**config.mk**
```make
export PLATFORM = ihp-sg13g2
export DESIGN_NAME = sync_fifo
export DESIGN_NICKNAME = d
export VERILOG_FILES = /design/src/rtl/sync_fifo.sv
export SDC_FILE = /design/constraint.sdc
export NUM_CORES = 2
export LEC_CHECK = 0
export BUFFER_PORTS_ARGS = -buffer_cell sg13g2_buf_4
export CORE_MARGIN = 20
export CORE_UTILIZATION = 59
export DETAILED_ROUTE_END_ITERATION = 8
export GPL_ROUTABILITY_DRIVEN = 0
export PLACE_DENSITY = 0.79
export SETUP_SLACK_MARGIN = 0.4
export SYNTH_ARGS = -nofsm -noshare
export SYNTH_HDL_FRONTEND = slang
export SYNTH_SLANG_ARGS = --single-unit
```
**constraint.sdc**
```tcl
create_clock -name i_Clk -period 4.7 [get_ports i_Clk]
set_input_delay 0.705 -clock i_Clk [delete_from_list [all_inputs] [get_ports i_Clk]]
set_output_delay 0.705 -clock i_Clk [all_outputs]
set_load 0.05 [all_outputs]
```
**src/rtl/sync_fifo.sv**
```systemverilog
// sync_fifo: single-clock FIFO with registered read port, full/empty and
// programmable almost-full/almost-empty flags.
module sync_fifo #(
  parameter int WIDTH = 8,
  parameter int DEPTH = 256
) (
  input  logic                     i_Clk,
  input  logic                     i_Rst,
  input  logic                     i_Wr_DV,
  input  logic [WIDTH-1:0]         i_Wr_Data,
  input  logic [$clog2(DEPTH)-1:0] i_AF_Level,
  output logic                     o_AF_Flag,
  output logic                     o_Full,
  input  logic                     i_Rd_En,
  output logic                     o_Rd_DV,
  output logic [WIDTH-1:0]         o_Rd_Data,
  input  logic [$clog2(DEPTH)-1:0] i_AE_Level,
  output logic                     o_AE_Flag,
  output logic                     o_Empty
);
  localparam int AW = $clog2(DEPTH);
  localparam int CW = $clog2(DEPTH + 1);
  logic [WIDTH-1:0] r_mem [DEPTH];
  logic [AW-1:0]    r_wr_ptr, r_rd_ptr;
  logic [CW-1:0]    r_count;
  logic             w_rd_ok, w_wr_ok;
  assign w_rd_ok = i_Rd_En && (r_count != '0);
  // a full FIFO still takes a write when a read frees a slot on the same edge
  assign w_wr_ok = i_Wr_DV && ((r_count != CW'(DEPTH)) || w_rd_ok);
  always_ff @(posedge i_Clk)
    if (w_wr_ok) r_mem[r_wr_ptr] <= i_Wr_Data;
  always_ff @(posedge i_Clk or posedge i_Rst)
    if (i_Rst) begin
      r_wr_ptr  <= '0;
      r_rd_ptr  <= '0;
      r_count   <= '0;
      o_Rd_DV   <= 1'b0;
      o_Rd_Data <= '0;
    end else begin
      if (w_wr_ok) r_wr_ptr <= (r_wr_ptr == AW'(DEPTH - 1)) ? '0 : r_wr_ptr + AW'(1);
      if (w_rd_ok) r_rd_ptr <= (r_rd_ptr == AW'(DEPTH - 1)) ? '0 : r_rd_ptr + AW'(1);
      if (w_rd_ok) o_Rd_Data <= r_mem[r_rd_ptr];
      r_count <= r_count + CW'(w_wr_ok) - CW'(w_rd_ok);
      o_Rd_DV <= w_rd_ok;
    end
  assign o_Empty   = (r_count == '0);
  assign o_Full    = (r_count == CW'(DEPTH));
  assign o_AE_Flag = (r_count < CW'(i_AE_Level));
  assign o_AF_Flag = (r_count > CW'(DEPTH) - CW'(i_AF_Level));
endmodule

```
==> key figures <==
Synth
  • Synth Cell Area: between 150000 and 200000 um2
  • Fraction of the mapped netlist area in simple logic gates: 0.03535
  • Post-synthesis xor/xnor area fraction: 0.002149
  • Largest family of logic cells by synthesized area: multiplexers
  • Post-synthesis average cell area: approximately 27 um2
  • Top cells by area, synth: dfrbpq_1, mux2_1, mux4_1
  • Synthesized instance count: about 6600
  • Compound-gate portion of the synthesized area: 0.01710
  • Distinct cells, synth: 40
  • Seq/Total Area, Yosys: 0.5594
  • Synth Register Bits: approximately 2100
  • Dominant cell type by area after synthesis: dfrbpq_1
  • Top-area cell type share of the netlist area: 0.5594
  • Mux cell area share after synthesis: 0.3212
  • Ys Warns: 1
  • Most used DFF post-synth: dfrbpq_1

Status
  • Failing checks: max-fanout violations
  • Outcome: finished, violations left

Finish
  • Area of the multi-input gates: between 60000 and 70000 um2
  • # nets final: 8939
  • Fillers: 12470
  • Area Overhead vs Synth: 13.68%
  • Reg area: about 100000 um2
  • Design Area, Final: slightly above 200000 um2
  • Share of post-route cells with drive strength above 1: 0.05849

CTS
  • CTS Buf Count: about 340
  • CTS Buffer Depth: 4
  • Clock Sinks: between 2000 and 2500
  • CTS resizes: 0
  • Reg clk slew, reported paths: 0.03 ns
  • Hold buffers post-CTS: 0
  • Insertion delay to the later sink of the worst-skew pair: between 0.4 and 0.5 ns
  • CTS tree: built
  • Post-CTS setup buffer count: 0
  • H-tree depth: 6
  • CTS Root Cell: buf_16

Placement
  • Port Buffers: 40
  • Place WS: between 1 and 1.5 ns
  • Hpwl dp: around 280000 um
  • Post-DP Area: ~190000 um2

Timing
  • Final setup vio count: 0
  • Period utilisation layout: 0.7312
  • Slew HR: 0.3470
  • Final clock skew: roughly 0.019 ns
  • Min Tclk post-route: 3.436 ns
  • Endpoints failing hold: 0
  • Worst Setup Slack, final: approximately 1.3 ns
  • Max-fanout violation count: 3
  • Setup TNS: 0 ns
  • Fmax achieved: roughly 0.29 GHz
  • RSZ-0062 raised after global routing: false
  • Final Slew Violations: 0
  • Worst Tran Pin Value: 1.637 ns

Drt
  • Final wirelength: between 300000 and 400000 um
  • Via-per-instance ratio: roughly 6.6
  • Final antenna-violating net count: 0
  • Initial drt markers: roughly 3600
  • Via Count: 58900
  • # DRC: 0
  • Pre-antenna DRT Iters: 5
  • Post-DR wirelength/cell: roughly 42 um

Floorplan
  • Core box area: just over 300000 um2
  • Die area: roughly 360000 um2
  • Initial Util: 0.5949
  • Die height: just under 600 um
  • Cell Rows: 146
  • # IOs: 41
  • N_taps: 0
  • Die Span X: 595.9 um

GRT
  • Largest net degree at the start of global routing: 17
  • Vias in the first global route: between 60000 and 70000
  • Antenna violations before repair: 1
  • Total track usage: 0.1335
  • First-pass GRT wire length: around 540000 um
  • Grt ovf: 0

Power and ir drop
  • Max VDD drop: approximately 10 mV
  • Static leakage: about 8000 nW
  • PwrDens: ~280 nW/um2

Min path
  • HP Class: reg2reg

Critical path
  • Critical path class: reg2reg
  • Startpoint class of the critical path: flip-flop
  • Worst R2R Setup Slack: ~1.3 ns
  • Req. time, crit path: roughly 5 ns
  • Worst path arrival time: around 3.7 ns
  • CP endpoint kind: flip-flop
  • Worst-path fanout max: 8

Job
  • Max-Cap Viols: 0
## stage by stage
step	hold WS [ns]	std cells	util	power, mW
6_report	0.3139	8930	0.6763	58.56
3_5_place_dp	0.3084	8567	0.6232	41.85
4_1_cts	0.3156	8925	0.6762	58.28
2_1_floorplan	0.2967	8687	-	38.57
5_1_grt	0.3198	8928	0.6763	59.81
3_3_place_gp	0.3050	8567	0.6232	41.65
## worst max-delay path, cell delays in order, from the launching register on
cell and delay, ns:
dfrbpq_1 0.41, buf_1 0.41, buf_2 0.26, buf_1 0.33, buf_1 0.30, buf_1 0.28, mux4_1 0.18, mux4_1 0.18
mux2_1 0.18, nor3_1 0.07, or4_1 0.27, a21oi_1 0.20, o21ai_1 0.10, o21ai_1 0.12
## metal layers
| metal | wire (um) | GRT usage | up-vias |
|---|---|---|---|
| Metal1 | - | - | 28840 |
| Metal2 | 182700 | 0.3026 | 28240 |
| Metal3 | 175100 | 0.2270 | 1752 |
| Metal4 | 17800 | 0.009848 | 77 |
| Metal5 | 1668 | 0.001659 | - |
## synthesized netlist by cell type (49+ instances only)
| master | n |
|---|---|
| mux2_1 | 2096 |
| dfrbpq_1 | 2082 |
| mux4_1 | 539 |
| buf_1 | 328 |
| nand2_1 | 228 |
| buf_4 | 191 |
| buf_8 | 140 |
| o21ai_1 | 128 |
| buf_2 | 118 |
| nor2_1 | 117 |
| nand2b_1 | 107 |
| a22oi_1 | 77 |
| nand2_2 | 50 |
| a21oi_1 | 49 |
## state kept, by name, indices dropped and copies added (netlist names)
| register | flops |
|---|---|
| o_Rd_DV | 1 |
| o_Rd_Data | 8 |
| r_wr_ptr | 8 |
| r_mem | 2048 |
| r_rd_ptr | 8 |
| r_count | 9 |
## cells in the final DEF, fill, tap and decap left out, types with 11 or more instances in the layout
cell type  instances
mux2_1          2096
nor2_1           117
nand2_2           50
o21ai_1          128
a21oi_1           49
buf_16           358
nand2_1          228
xnor2_1           22
a21o_1            11
buf_4             45
nor3_1            41
nor2_2            33
mux4_1           539
buf_1            635
nand2b_1         107
inv_1             24
a22oi_1           77
and2_1            30
nand3_1           42
dfrbpq_1        2082
a221oi_1          37
buf_2             24
nor2b_1           30
nor4_1            16
tiehi           2048
## layout make-up
type	count	share of cell area
multi-input combinational	3707	0.3306
inverter	26	0.0007178
antenna	5	0.0001313
clock buffer	358	0.07834
timing repair buffer	704	0.02644
sequential	2082	0.4921
tie	2048	0.07171
## power by group
| part | internal, mW | switching, mW |
|---|---|---|
| logic | 7.30 | 6.20 |
| registers | 27.5 | 0.995 |
| clock network | 11.1 | 5.52 |
| total | 45.8 | 12.7 |
## cells by family after synthesis
| family | count (synthesis) |
|---|---|
| AO/OA/AOI/OAI | 302 |
| multiplexers | 2635 |
| AND/OR/NAND/NOR | 743 |
| other | 1 |
| flip-flops | 2082 |
| XOR/XNOR | 27 |
| buffers and inverters | 850 |
## worst paths after layout
kind / start / end / depth (start not counted)
setup / recovery: r_rd_ptr[1] / o_Rd_Data[4] / 13
hold / removal: r_mem[154][0] / r_mem[154][0] / 1
setup reg to reg: r_rd_ptr[1] / o_Rd_Data[4] / 13
max in group asynchronous: i_Rst / o_Rd_Data[5] / 6
min in group asynchronous: i_Rst / r_count[8] / 2
hold reg to reg: r_mem[154][0] / r_mem[154][0] / 1
(Power assumes the default switching activity.)
